<file path="config.mk">
export PLATFORM = ihp-sg13g2
export DESIGN_NAME = io_sched
export DESIGN_NICKNAME = d
export VERILOG_FILES = /design/src/rtl/io_sched.sv
export SDC_FILE = /design/constraint.sdc
export NUM_CORES = 1
export LEC_CHECK = 0
export BUFFER_PORTS_ARGS = -buffer_cell sg13g2_buf_2
export CORE_AREA = 25 25 88 91
export CTS_BUF_LIST = sg13g2_buf_8
export CTS_CLUSTER_DIAMETER = 120
export DETAILED_ROUTE_END_ITERATION = 8
export DIE_AREA = 0 0 113 116
export PLACE_DENSITY = 0.66
export SLEW_MARGIN = 20
export SYNTH_ARGS = -nofsm -noshare
export SYNTH_HDL_FRONTEND = slang
export SYNTH_SLANG_ARGS = --single-unit
</file>
<file path="constraint.sdc">
create_clock -name clk -period 1.5 [get_ports clk]
set_clock_uncertainty 0.15 [all_clocks]
set_input_delay 0 -clock clk [delete_from_list [all_inputs] [get_ports clk]]
set_output_delay 0 -clock clk [all_outputs]
set_load 0.05 [all_outputs]
</file>
<file path="src/rtl/io_sched.sv">
// rtl/io_sched.sv - round-robin lane scheduler driving io_block select codes.
// Optional turnaround cycle between grant and transfer: define IO_SCHED_TURNAROUND_EN.
module io_sched #(
  parameter int wire_width = 3,
  parameter int burst_len  = 4
) (
  input  logic                      clk,
  input  logic                      rst,
  input  logic [wire_width-1:0]     req,
  input  logic [wire_width-1:0]     dir,
  output logic [wire_width-1:0]     gnt,
  output logic                      busy,
  output logic [2*wire_width-1:0]   select
);

  localparam int LW = (wire_width > 1) ? $clog2(wire_width) : 1;

  typedef enum logic [1:0] {IDLE = 2'd0, TURN = 2'd1, XFER = 2'd2} state_t;

  state_t                  state_q, state_d;
  logic [LW-1:0]           ptr_q, ptr_d;
  logic [LW-1:0]           lane_q, lane_d;
  logic                    dir_q, dir_d;
  logic [3:0]              beat_q, beat_d;
  logic [wire_width-1:0]   gnt_q, gnt_d;
  logic                    busy_q, busy_d;
  logic [2*wire_width-1:0] sel_q, sel_d;

  logic                    found;
  logic [LW-1:0]           win;
  int                      idx;

  // Rotating search: first requester at or after the pointer, wrapping.
  always_comb begin
    found = 1'b0;
    win   = '0;
    idx   = 0;
    for (int i = 0; i < wire_width; i++) begin
      idx = int'(ptr_q) + i;
      if (idx >= wire_width) idx = idx - wire_width;
      if (!found && req[LW'(idx)]) begin
        found = 1'b1;
        win   = LW'(idx);
      end
    end
  end

  always_ff @(posedge clk) begin
    if (rst) begin
      state_q <= IDLE;
      ptr_q   <= '0;
      lane_q  <= '0;
      dir_q   <= 1'b0;
      beat_q  <= '0;
      gnt_q   <= '0;
      busy_q  <= 1'b0;
      sel_q   <= '0;
    end else begin
      state_q <= state_d;
      ptr_q   <= ptr_d;
      lane_q  <= lane_d;
      dir_q   <= dir_d;
      beat_q  <= beat_d;
      gnt_q   <= gnt_d;
      busy_q  <= busy_d;
      sel_q   <= sel_d;
    end
  end

  always_comb begin
    state_d = state_q;
    ptr_d   = ptr_q;
    lane_d  = lane_q;
    dir_d   = dir_q;
    beat_d  = beat_q;
    unique case (state_q)
      IDLE: begin
        if (found) begin
          lane_d = win;
          dir_d  = dir[win];
          beat_d = '0;
`ifdef IO_SCHED_TURNAROUND_EN
          state_d = TURN;
`else
          state_d = XFER;
`endif
        end
      end
      TURN: begin
        beat_d  = '0;
        state_d = XFER;
      end
      XFER: begin
        // The cycle in which req drops is still a beat; exit on its closing edge.
        beat_d = beat_q + 4'd1;
        if (beat_q == 4'(burst_len - 1) || !req[lane_q]) begin
          state_d = IDLE;
          ptr_d   = (lane_q == LW'(wire_width - 1)) ? '0 : lane_q + LW'(1);
        end
      end
      default: state_d = IDLE;
    endcase
  end

  // Outputs are decoded from next state so the registered copies line up with state_q.
  always_comb begin
    gnt_d  = '0;
    sel_d  = '0;
    busy_d = (state_d != IDLE);
    if (state_d == XFER) begin
      gnt_d[lane_d]              = 1'b1;
      sel_d[2*int'(lane_d) +: 2] = dir_d ? 2'b01 : 2'b10;
    end
  end

  assign gnt    = gnt_q;
  assign busy   = busy_q;
  assign select = sel_q;

endmodule

</file>
### After elaboration in Yosys (flattened, before gate mapping)

Index checks and enable logic that the tools add are counted.

* register bits: 21
* word-level logic and storage cells: 84

* add/sub/neg operators: 8
* order comparisons: 10
* equality and inequality tests: 6
* shift-type cells: 2
* mux-type cells: 35
* bitwise operators: 2
* reductions and logical operators: 13

Operator list (number)
* negation 3 -> 33 bit: 1
* variable shift 2 x 33 -> 6 bit, first input constant: 1
* indexed part select 2 x 33 -> 6 bit: 1
* 2-to-1 mux 2 bit: 12
* 2-to-1 mux 1 bit: 14
* less-than comparator 2 x 4 -> 1 bit, second input constant: 3
* one-hot mux 4 bit (3 select lines): 1
* binary-select mux 1 bit (select 2 bit): 5
* less-than comparator 2 x 3 -> 1 bit, second input constant: 3
* bitwise AND 6 bit: 1
* equality test 2 bit, second input constant: 3
* >= comparator 3 x 2 -> 1 bit, second input constant: 2
* one-hot mux 2 bit (3 select lines): 1
* subtractor 2 bit, second input constant: 3
* adder 4 x 1 -> 4 bit, second input constant: 1
* equality test 4 x 2 -> 1 bit, second input constant: 1
* 2-to-1 mux 4 bit: 1
* AND reduction 2 bit: 2
* adder 2 x 1 -> 3 bit, second input constant: 1
* adder 2 x 2 -> 3 bit, second input constant: 1
* logical AND 1 bit: 3
* zero test 1 bit: 3
* nonzero test 3 bit: 1
* adder 2 x 1 -> 2 bit, second input constant: 1
* other kinds (10): 10

### Longest topological paths before layout

Gate-level depths: netlist of the first run.

* depth after elaboration: 19
* mapped depth: 5

### Least setup slack after synthesis of the first run

OpenSTA, ideal clock, no wires.

* path type: register to register
* start point: register state_q[1]
* end point: register sel_q[1] (netlist: select[1])
* setup time: 118 ps
* data arrival time: 963 ps
* data required time: 1232 ps
* path slack: 269 ps
* cell stages (with the launch flop): 5
* period minus slack after synthesis: 1231 ps
* path through: dfrbpq_1 -> or2_1 -> nor2_1 -> a221oi_1 -> and2_1

* word-level cells in the longest chain between the ends: 5
* elaborated cells between the ends (all ways): 16
* those cells by class: add/sub (1); eq/ne (3); shift (2); mux (6); bitwise (2); reduce/logical (2)

Ends and longest elaborated chain
* start: declaration: line 20 `state_t state_q, state_d;`
* start signal: assignment: line 59 `state_q <= state_d;`
* zero test 2 bit, or another cell as far along: line 76 `unique case (state_q)`
* 2-to-1 mux 2 bit, or another cell as far along: line 76
* negation 3 -> 33 bit, or another cell as far along: line 112 `sel_d[2*int'(lane_d) +: 2] = dir_d ? 2'b01 : 2'b10;`
* indexed part select 2 x 33 -> 6 bit, or another cell as far along: line 112
* bitwise AND 6 bit (no line) / OR reduction 2 bit (equally long branches)
* end signal: assignment: line 66 `sel_q <= sel_d;`
* end: declaration: line 27 `logic [2*wire_width-1:0] sel_q, sel_d;`

Parallel ways exist; a longest one is shown, timed or not.
A chain may end at the register's enable or synchronous reset.

### Worst setup path after layout of the first run

* start point: register lane_q[0]
* end point: register ptr_q[1]

* word-level cells in the longest chain between the ends: 5
* elaborated cells between the ends (all ways): 8
* those cells by class: add/sub (1); eq/ne (1); mux (3); reduce/logical (3)

Ends and longest elaborated chain
* start: declaration: line 22 `logic [LW-1:0] lane_q, lane_d;`
* start signal: assignment: line 61 `lane_q <= lane_d;`
* binary-select mux 1 bit (select 2 bit): line 96 `if (beat_q == 4'(burst_len - 1) || !req[lane_q]) begin`
* 2-to-1 mux 1 bit (not written as such): line 96
* zero test 1 bit: line 96
* logical OR 1 bit: line 96
* AND reduction 2 bit (no line)
* end signal: assignment: line 60 `ptr_q <= ptr_d;`
* end: declaration: line 21 `logic [LW-1:0] ptr_q, ptr_d;`

Parallel ways exist; a longest one is shown, timed or not. The select of a mux whose other input is x is not followed.

==> metrics.cfg, run 1 <==
[synthesis]
synthTopCellsByArea=dfrbpq_1, a21oi_1, and2_1, nor2b_1, nand2b_1
synth.most_common_cell=dfrbpq_1
register_bit_total_from_synthesis=19
synthDominantAreaCellType=dfrbpq_1
synth_cell_type_count=22
yosys_most_used_dff=dfrbpq_1
ys_seq_area_frac=0.550
synth.yosys.warnings=1
yosysTopAreaCellShare=0.550
netlist_top_cells_count=dfrbpq_1, a21oi_1, and2_1, nor2_1, nor2b_1
synth_area_per_cell_um2=16.7
synth.cell_area_mm2=0.00169
syn_inst=101

[hold_path]
hold_class=in -> reg
timing.hold.worst_path_depth=3
min_delay_worst_endpoint=gnt[1]
min-delay-start=req[1]

[worst_setup_path]
crit-reg2reg-launch=lane_q[0]
worst-r2r-setup-slack_ps=270
critPathKind=reg -> reg
setup.worst_path.start_class=flop
critical_path_arrival_ps=1100
cp_max_fo=4
regToRegEndpoint=ptr_q[1]
worstSetupEndpointType=flop
r2r_cells=5
worstPathRequired_ps=1370

[timing]
number_of_max_fanout_violations_in_the_final_report=0
final_hold_viol_count=0
fin_tns_setup_ps=0
highest_clock_rate_mhz=815
drv_slew=0
worst_slew_pin_slew_ps=192
final.min_clock_period_ps=1230
worst_max_slew_margin_expressed_relative_to_the_limit=0.923
worst_slack_ps=274
rsz0062_at_grt=false
share_of_the_cycle_needed_by_the_critical_path_after_routing=0.818
setup-violations-final=0
hold-worst-slack_ps=9.53

[grt]
grt_pass1_vias=781
globalRouteOverflowTotal=0
grtUsageTotal=0.0343
grt_start_max_net_pins=9
grt_pass1_wl_um=4920
antenna_violations_before_repair=0

[power_and_ir_drop]
power_leakage_uw=0.127
finalPower_uw=1240
power.density_cell_area_mw_per_mm2=577
internal_power_uw=1020
power.combinational.fraction=0.107
power.sequential.fraction=0.590
power.clock.fraction=0.303
max-vdd-ir-drop_mv=8.42
power.net_switching_uw=221
power.switching_fraction=0.178

[die]
die-area_mm2=0.0131
start_util=0.422
floorplan.rows=17
io_pins=18
fp.dieW_um=113
design.core.area_mm2=0.00401
fp.dieH_um=116
tap-cell-count=0

[flow_run]
cap_violations=0

[placement]
place_ws_ps=143
place.detailed.hpwl_um=2350
port_buffer_count=17
finalWeightedCongestion=0.500

[clock_network]
cts_sinks=19
cts_tree=done
clock_path_buffers=2
clkTransAtPathRegs_ps=30
cts_buffers=5
worst_skew_pair.late_latency_ps=140
cts-resized-gates=0
library_cell_used_as_clock_root_buffer=buf_8
cts-htree-levels=2

[cells_and_area]
finish.net_count=156
antenna_cells=0
drive_above_1_share=0.163
layout-area-overhead-vs-synth_pct=26.9

[drt]
drt_antenna_net_count=0
first_pass_iters=4
wirelength_um=2950
wire_per_inst_um=20.1
dr_total_vias=763
drc=0
ratio_of_routed_vias_to_standard_cells=5.19
detailedRoute.firstIterationViolations=79

[status]
outcome=finished, final reports clean

critical path, stage by stage, from the launching register on:
cell,delay [ps]
dfrbpq_1,200
nor2b_1,170
a22oi_1,130
o21ai_1,180
mux2_1,200
nor2b_1,70
cells in the final DEF (no fill, tap or decap):
cell / count
dfrbpq_1: 19
nor2b_1: 7
a22oi_1: 1
a221oi_1: 2
nor4_1: 1
buf_2: 18
buf_1: 5
mux2_2: 1
nor3_1: 3
and2_1: 7
nand4_1: 1
a21oi_1: 13
o21ai_1: 6
or2_1: 3
a21o_1: 2
nor2_1: 7
buf_8: 5
nand3b_1: 2
mux2_1: 2
nand2_1: 4
dlygate4sd3_1: 1
inv_1: 6
nand3_1: 6
tiehi: 19
nand2b_1: 6
metrics by stage:
stage          instances  utilization  instance area [um2]
6_report             147        0.535                 2150
5_1_grt              147        0.535                 2150
3_3_place_gp         137        0.495                 1980
2_1_floorplan        119            -                 1820
3_5_place_dp         137        0.495                 1980
4_1_cts              144        0.529                 2120
registers in the layout, summed over array words and instances (netlist names):
register  count
beat_q        4
dir_q         1
gnt           3
select        6
state_q       1
lane_q        2
ptr_q         2
cells by family after synthesis:
logic type / synth area share
compound gates: 0.141
buf+inv: 0.0247
flops: 0.550
mux: 0.0333
other cells: 0.00429
simple gates: 0.247
what timing repair did:
item | 4_1_cts | 5_1_grt
setup buffers | 0 | 3
setup endpoints to repair | 0 | 3
hold endpoints to repair | 4 | 0
hold buffers | 1 | 0
how the worst max path moves through the flow:
stage                     cells after the start  slack, ps       start         to
after floorplan                               4        270  state_q[1]  select[1]
after global placement                        5        190    ptr_q[0]  select[3]
after detailed placement                      5        140    ptr_q[0]  select[1]
after CTS                                     5        130    ptr_q[0]  select[1]
after global routing                          5        170   lane_q[0]   ptr_q[1]
final                                         5        270   lane_q[0]   ptr_q[1]
power by group through the flow:
stage / registers [uW] / clock network, uW / logic (uW)
final: 731 / 376 / 133
after global routing: 733 / 411 / 147
after CTS: 731 / 386 / 127
after detailed placement: 736 / 0 / 125
after global placement: 736 / 0 / 124
after floorplan: 760 / 0 / 62.4
per-layer routing:
metal / vias up / track usage / wire (um)
Metal1: 436 / - / -
Metal2: 323 / 0.0897 / 1720
Metal3: 4 / 0.0512 / 1210
Metal4: 0 / 0 / 28
Metal5: - / 0 / 0
area by class of cell:
class / count / area (um2)
Clock buffer: 5 / 118
Clock inverter: 1 / 5.44
Fill cell: 231 / 1860
Inverter: 5 / 27.2
Multi-Input combinational cell: 74 / 711
Sequential cell: 19 / 931
Tie cell: 19 / 138
Timing Repair Buffer: 24 / 216
Power figures use the tool's default switching activity.
==> run 2, diff against run 1 <==
ABC_AREA = 1   (was not set)
PLACE_DENSITY = 0.71   (was 0.66)
clock period = 1.1 ns   (was 1.5 ns; I/O delays follow)
==> metrics.cfg, run 2 <==
[synthesis]
syn_inst=126
synth_cell_type_count=20
synth.cell_area_mm2=0.00178
synthTopCellsByArea=dfrbpq_1, nand2_1, nor2_1, inv_1, nand3_1
synth.yosys.warnings=1
yosysTopAreaCellShare=0.522
synth.most_common_cell=inv_1
register_bit_total_from_synthesis=19
yosys_most_used_dff=dfrbpq_1
netlist_top_cells_count=inv_1, nand2_1, dfrbpq_1
ys_seq_area_frac=0.522
synth_area_per_cell_um2=14.2
synthDominantAreaCellType=dfrbpq_1

[die]
fp.dieH_um=116
start_util=0.445
die-area_mm2=0.0131
tap-cell-count=0
floorplan.rows=17
io_pins=18
fp.dieW_um=113
design.core.area_mm2=0.00401

[cells_and_area]
multiInputGateArea_um2=762
final.fill_count=223
layout-area-overhead-vs-synth_pct=44.3
layout_common_cells=buf_1, tiehi, inv_1, buf_2
antenna_cells=0
layout_commonest_cell=buf_1
layout.cells.non_filler=205
largest_register_ff_count=6
sequential_cell_area_um2=940
finish.net_count=212
drive_above_1_share=0.278

[clock_network]
clkTransAtPathRegs_ps=30
cts_buffers=5
cts_sinks=19
worst_skew_pair.late_latency_ps=140
cts_tree=done
library_cell_used_as_clock_root_buffer=buf_8
clock_path_buffers=2
cts-htree-levels=2

[timing]
setup-violations-final=12
worst_slack_ps=-273
highest_clock_rate_mhz=729
worst_slew_pin_slew_ps=201
final.min_clock_period_ps=1370
fin_tns_setup_ps=-2890
worst_max_slew_margin_expressed_relative_to_the_limit=0.920
share_of_the_cycle_needed_by_the_critical_path_after_routing=1.25
final_hold_viol_count=0
rsz0062_at_grt=true
drv_slew=0
number_of_max_fanout_violations_in_the_final_report=0

[grt]
globalRouteOverflowTotal=0
grtUsageTotal=0.0371
grt_pass1_vias=973
grt_pass1_wl_um=5540
antenna_violations_before_repair=0
grt_start_max_net_pins=8

[placement]
place_ws_ps=-274
port_buffer_count=17
place.detailed.hpwl_um=2710
finalWeightedCongestion=0.510
placed_cells_incl_taps=190

[worst_setup_path]
worst-path-stages=12
worstSetupEndpoint=select[4]
cell_type_group_with_the_largest_total_delay_on_the_critical_path=simple AND/OR/NAND/NOR gates
timing.critical_path.cells=inv_2, nand2_1, nor2_1, nor2_1, nand2_2, a22oi_1, nand2_1, nand2_1, nand3_1, nand2_2, nand2_2, nor2_1
critical_path_arrival_ps=1240
critPathMaxStageDelay_ps=190
worstPathRequired_ps=970
worstPathBufferInverterCount=1
regToRegEndpoint=select[4]
critPathKind=reg -> reg
cp-startpoint=ptr_q[1]
r2r_cells=12
worstSetupEndpointType=flop
critical_path.slowest_cell=dfrbpq_2
worst-r2r-setup-slack_ps=-270
setup.worst_path.start_class=flop
crit-reg2reg-launch=ptr_q[1]
cp_max_fo=4

[hold_path]
hold_class=in -> reg

[power_and_ir_drop]
power.clock.fraction=0.241
power_leakage_uw=0.104
finalPower_uw=2180
power.net_switching_uw=565
internal_power_uw=1610
max-vdd-ir-drop_mv=7.08
power.sequential.fraction=0.500
power.switching_fraction=0.259
power.density_cell_area_mw_per_mm2=847
power.combinational.fraction=0.259

[status]
outcome=complete, but fails checks
violations=setup timing

[drt]
drc=0
wire_per_inst_um=16.5
dr_total_vias=997
ratio_of_routed_vias_to_standard_cells=4.86
first_pass_iters=4
wirelength_um=3380
drt_antenna_net_count=0
detailedRoute.firstIterationViolations=104

[flow_run]
cap_violations=0

==> run 2: per-layer routing <==
layer	GRT usage	part of all wire	wire length (um)
Metal4	0.00105	0.036	123
Metal2	0.0992	0.57	1920
Metal5	0	0	0
Metal3	0.0529	0.39	1330
==> run 2: final cells by class <==
| class | instances | area share |
|---|---|---|
| sequential | 19 | 0.365 |
| multi-input combinational | 83 | 0.296 |
| timing repair buffer | 54 | 0.181 |
| tie | 19 | 0.0536 |
| inverter | 22 | 0.0515 |
| clock buffer | 5 | 0.0458 |
| clock inverter | 3 | 0.00635 |
==> run 2: how the worst min path moves through the flow <==
stage | from | to | slack (ps) | cells past startpoint
detailed placement | rst | lane_q[0] | 30 | 2
floorplan | rst | dir_q | -90 | 1
CTS | req[1] | beat_q[2] | 70 | 5
finish | req[1] | beat_q[2] | 80 | 5
global route | dir[2] | select[3] | 110 | 6
global placement | rst | lane_q[1] | 30 | 2
==> run 2: worst register-to-register path, stage delays in order, from the launching register on <==
cell	delay, ps
dfrbpq_2	190
inv_2	40
nand2_1	70
nor2_1	60
nor2_1	80
nand2_2	70
a22oi_1	120
nand2_1	90
nand2_1	50
nand3_1	100
nand2_2	80
nand2_2	90
nor2_1	60
==> run 2: kinds of logic (layout without fill, tap and decap cells) <==
kind of cell	Yosys count	after routing	share of synthesized area
AOI/OAI and AO/OA	16	16	0.0844
other	1	19	0.00407
buffers and inverters	23	84	0.0722
DFF	19	19	0.522
and+or+nand+nor	66	66	0.309
xor gates and xnor gates	1	1	0.00814
==> run 2: metrics by stage <==
stage	cell area, um2	hold WS (ps)	utilization
2_1_floorplan	1920	-94.1	-
3_3_place_gp	2310	28.6	0.576
3_5_place_dp	2310	31.6	0.576
4_1_cts	2510	74.6	0.626
5_1_grt	2570	110	0.642
6_report	2570	81.1	0.642
==> run 2: timing repair <==
item | CTS | global route
hold buffers | 2 | 0
hold endpoints to repair | 6 | 0
setup endpoints to repair | 12 | 14
cloned | 0 | 0
gates resized for setup | 7 | 12
pin swaps | 3 | 8
setup buffers | 2 | 4
==> run 2: power by group through the flow <==
stage / combinational (uW) / clock [uW] / sequential, uW
global placement: 494 / 0 / 1090
floorplan: 237 / 0 / 1180
finish: 564 / 526 / 1090
CTS: 537 / 535 / 1090
global route: 624 / 568 / 1100
detailed placement: 510 / 0 / 1100
==> run 3, diff against run 2 <==
CELL_PAD_IN_SITES_DETAIL_PLACEMENT = 1   (was not set)
CELL_PAD_IN_SITES_GLOBAL_PLACEMENT = 1   (was not set)
CORE_AREA = 25 25 94 97   (was 25 25 88 91)
DIE_AREA = 0 0 119 122   (was 0 0 113 116)
PLACE_DENSITY = not set   (was 0.71)
PLACE_DENSITY_LB_ADDON = 0.1   (was not set)
SETUP_SLACK_MARGIN = 0.3   (was not set)
SKIP_CTS_REPAIR_TIMING = 1   (was not set)
==> metrics.cfg, run 3 (synthesis gave the netlist of run 2 again) <==
[timing]
final_hold_viol_count=3
number_of_max_fanout_violations_in_the_final_report=0
worst_slack_ps=-358
final.min_clock_period_ps=1460
setup-violations-final=12
worst_max_slew_margin_expressed_relative_to_the_limit=0.921
drv_slew=0
highest_clock_rate_mhz=686
rsz0062_at_grt=true
fin_tns_setup_ps=-3580
hold-worst-slack_ps=-43.6
share_of_the_cycle_needed_by_the_critical_path_after_routing=1.33
worst_slew_pin_slew_ps=199

[drt]
drt_antenna_net_count=0
first_pass_iters=4
drc=0
detailedRoute.firstIterationViolations=61
ratio_of_routed_vias_to_standard_cells=4.92
wirelength_um=4320
dr_total_vias=1028
wire_per_inst_um=20.7

[status]
violations=hold timing, setup timing
outcome=complete, but fails checks

[grt]
grt_pass1_vias=1051
grtUsageTotal=0.0413
antenna_violations_before_repair=0
grt_start_max_net_pins=8
globalRouteOverflowTotal=0
grt_pass1_wl_um=6420

[cells_and_area]
drive_above_1_share=0.340
layout-area-overhead-vs-synth_pct=50.7
layout_commonest_cell=buf_1
final.fill_count=339
finish.net_count=216
layout.cells.non_filler=209
largest_register_ff_count=6
layout_common_cells=buf_1, buf_2, tiehi
antenna_cells=0

[placement]
place.detailed.hpwl_um=3200
placed_cells_incl_taps=190
port_buffer_count=17
finalWeightedCongestion=0.503
place_ws_ps=-342

[worst_setup_path]
cp_max_fo=5
critPathKind=reg -> reg
setup.worst_path.start_class=flop
critical_path_arrival_ps=1320
worstSetupEndpointType=flop
worstPathRequired_ps=960

[die]
fp.dieW_um=119
design.core.area_mm2=0.00464
floorplan.rows=18
start_util=0.385
fp.dieH_um=122
io_pins=18
die-area_mm2=0.0145
tap-cell-count=0

[clock_network]
cts-htree-levels=2
cts_buffers=5
worst_skew_pair.late_latency_ps=140
library_cell_used_as_clock_root_buffer=buf_8
clkTransAtPathRegs_ps=30
clock_path_buffers=2
cts_tree=done
cts_sinks=19

[power_and_ir_drop]
max-vdd-ir-drop_mv=11.5
power.density_cell_area_mw_per_mm2=835
power_leakage_uw=0.115

[hold_path]
hold_class=in -> reg

[flow_run]
cap_violations=0

==> run 3: critical path, cell delays in order, from the launching register on <==
cell,delay [ps]
dfrbpq_2,200
xnor2_1,190
nand2_1,110
nand2_2,60
a22oi_1,100
buf_1,100
nand3_1,50
nand3_1,100
nand2_2,70
nand2_2,110
nor2_2,100
==> run 3: power breakdown <==
part           internal (uW)  switching, uW
combinational            232            381
clock                    343            188
sequential              1070           31.7
total                   1640            601
==> run 3: cell type report <==
cell class	count	area [um2]	area share
sequential	19	942	0.350
multi-input combinational	83	815	0.303
timing repair buffer	58	524	0.195
tie	19	138	0.0513
inverter	22	134	0.0500
clock buffer	5	118	0.0439
clock inverter	3	16.3	0.00608
==> run 3: final timing paths <==
| path | from | to | slack [ps] | depth (start not counted) |
|---|---|---|---|---|
| setup / recovery | ptr_q[0] | select[4] | -360 | 10 |
| hold / removal | rst | ptr_q[0] | -40 | 4 |
| setup reg to reg | ptr_q[0] | select[4] | -360 | 10 |
| hold reg to reg | beat_q[3] | beat_q[3] | 230 | 2 |
==> run 3: per-stage QoR <==
stage | util | area [um2] | hold WS, ps | power (uW)
floorplan | - | 1980 | -94.2 | 1450
global placement | 0.508 | 2360 | 32.2 | 1610
detailed placement | 0.508 | 2360 | 45.7 | 1630
CTS | 0.537 | 2490 | -106 | 2180
global route | 0.579 | 2690 | -33.6 | 2350
finish | 0.579 | 2690 | -43.6 | 2240
==> run 3: metal layers <==
layer	wire (um)	GRT usage	part of all wire	up-vias
Metal1	-	-	-	557
Metal2	2710	0.118	0.63	452
Metal3	1510	0.0557	0.35	19
Metal4	97	0	0.022	0
Metal5	0	0	0	-
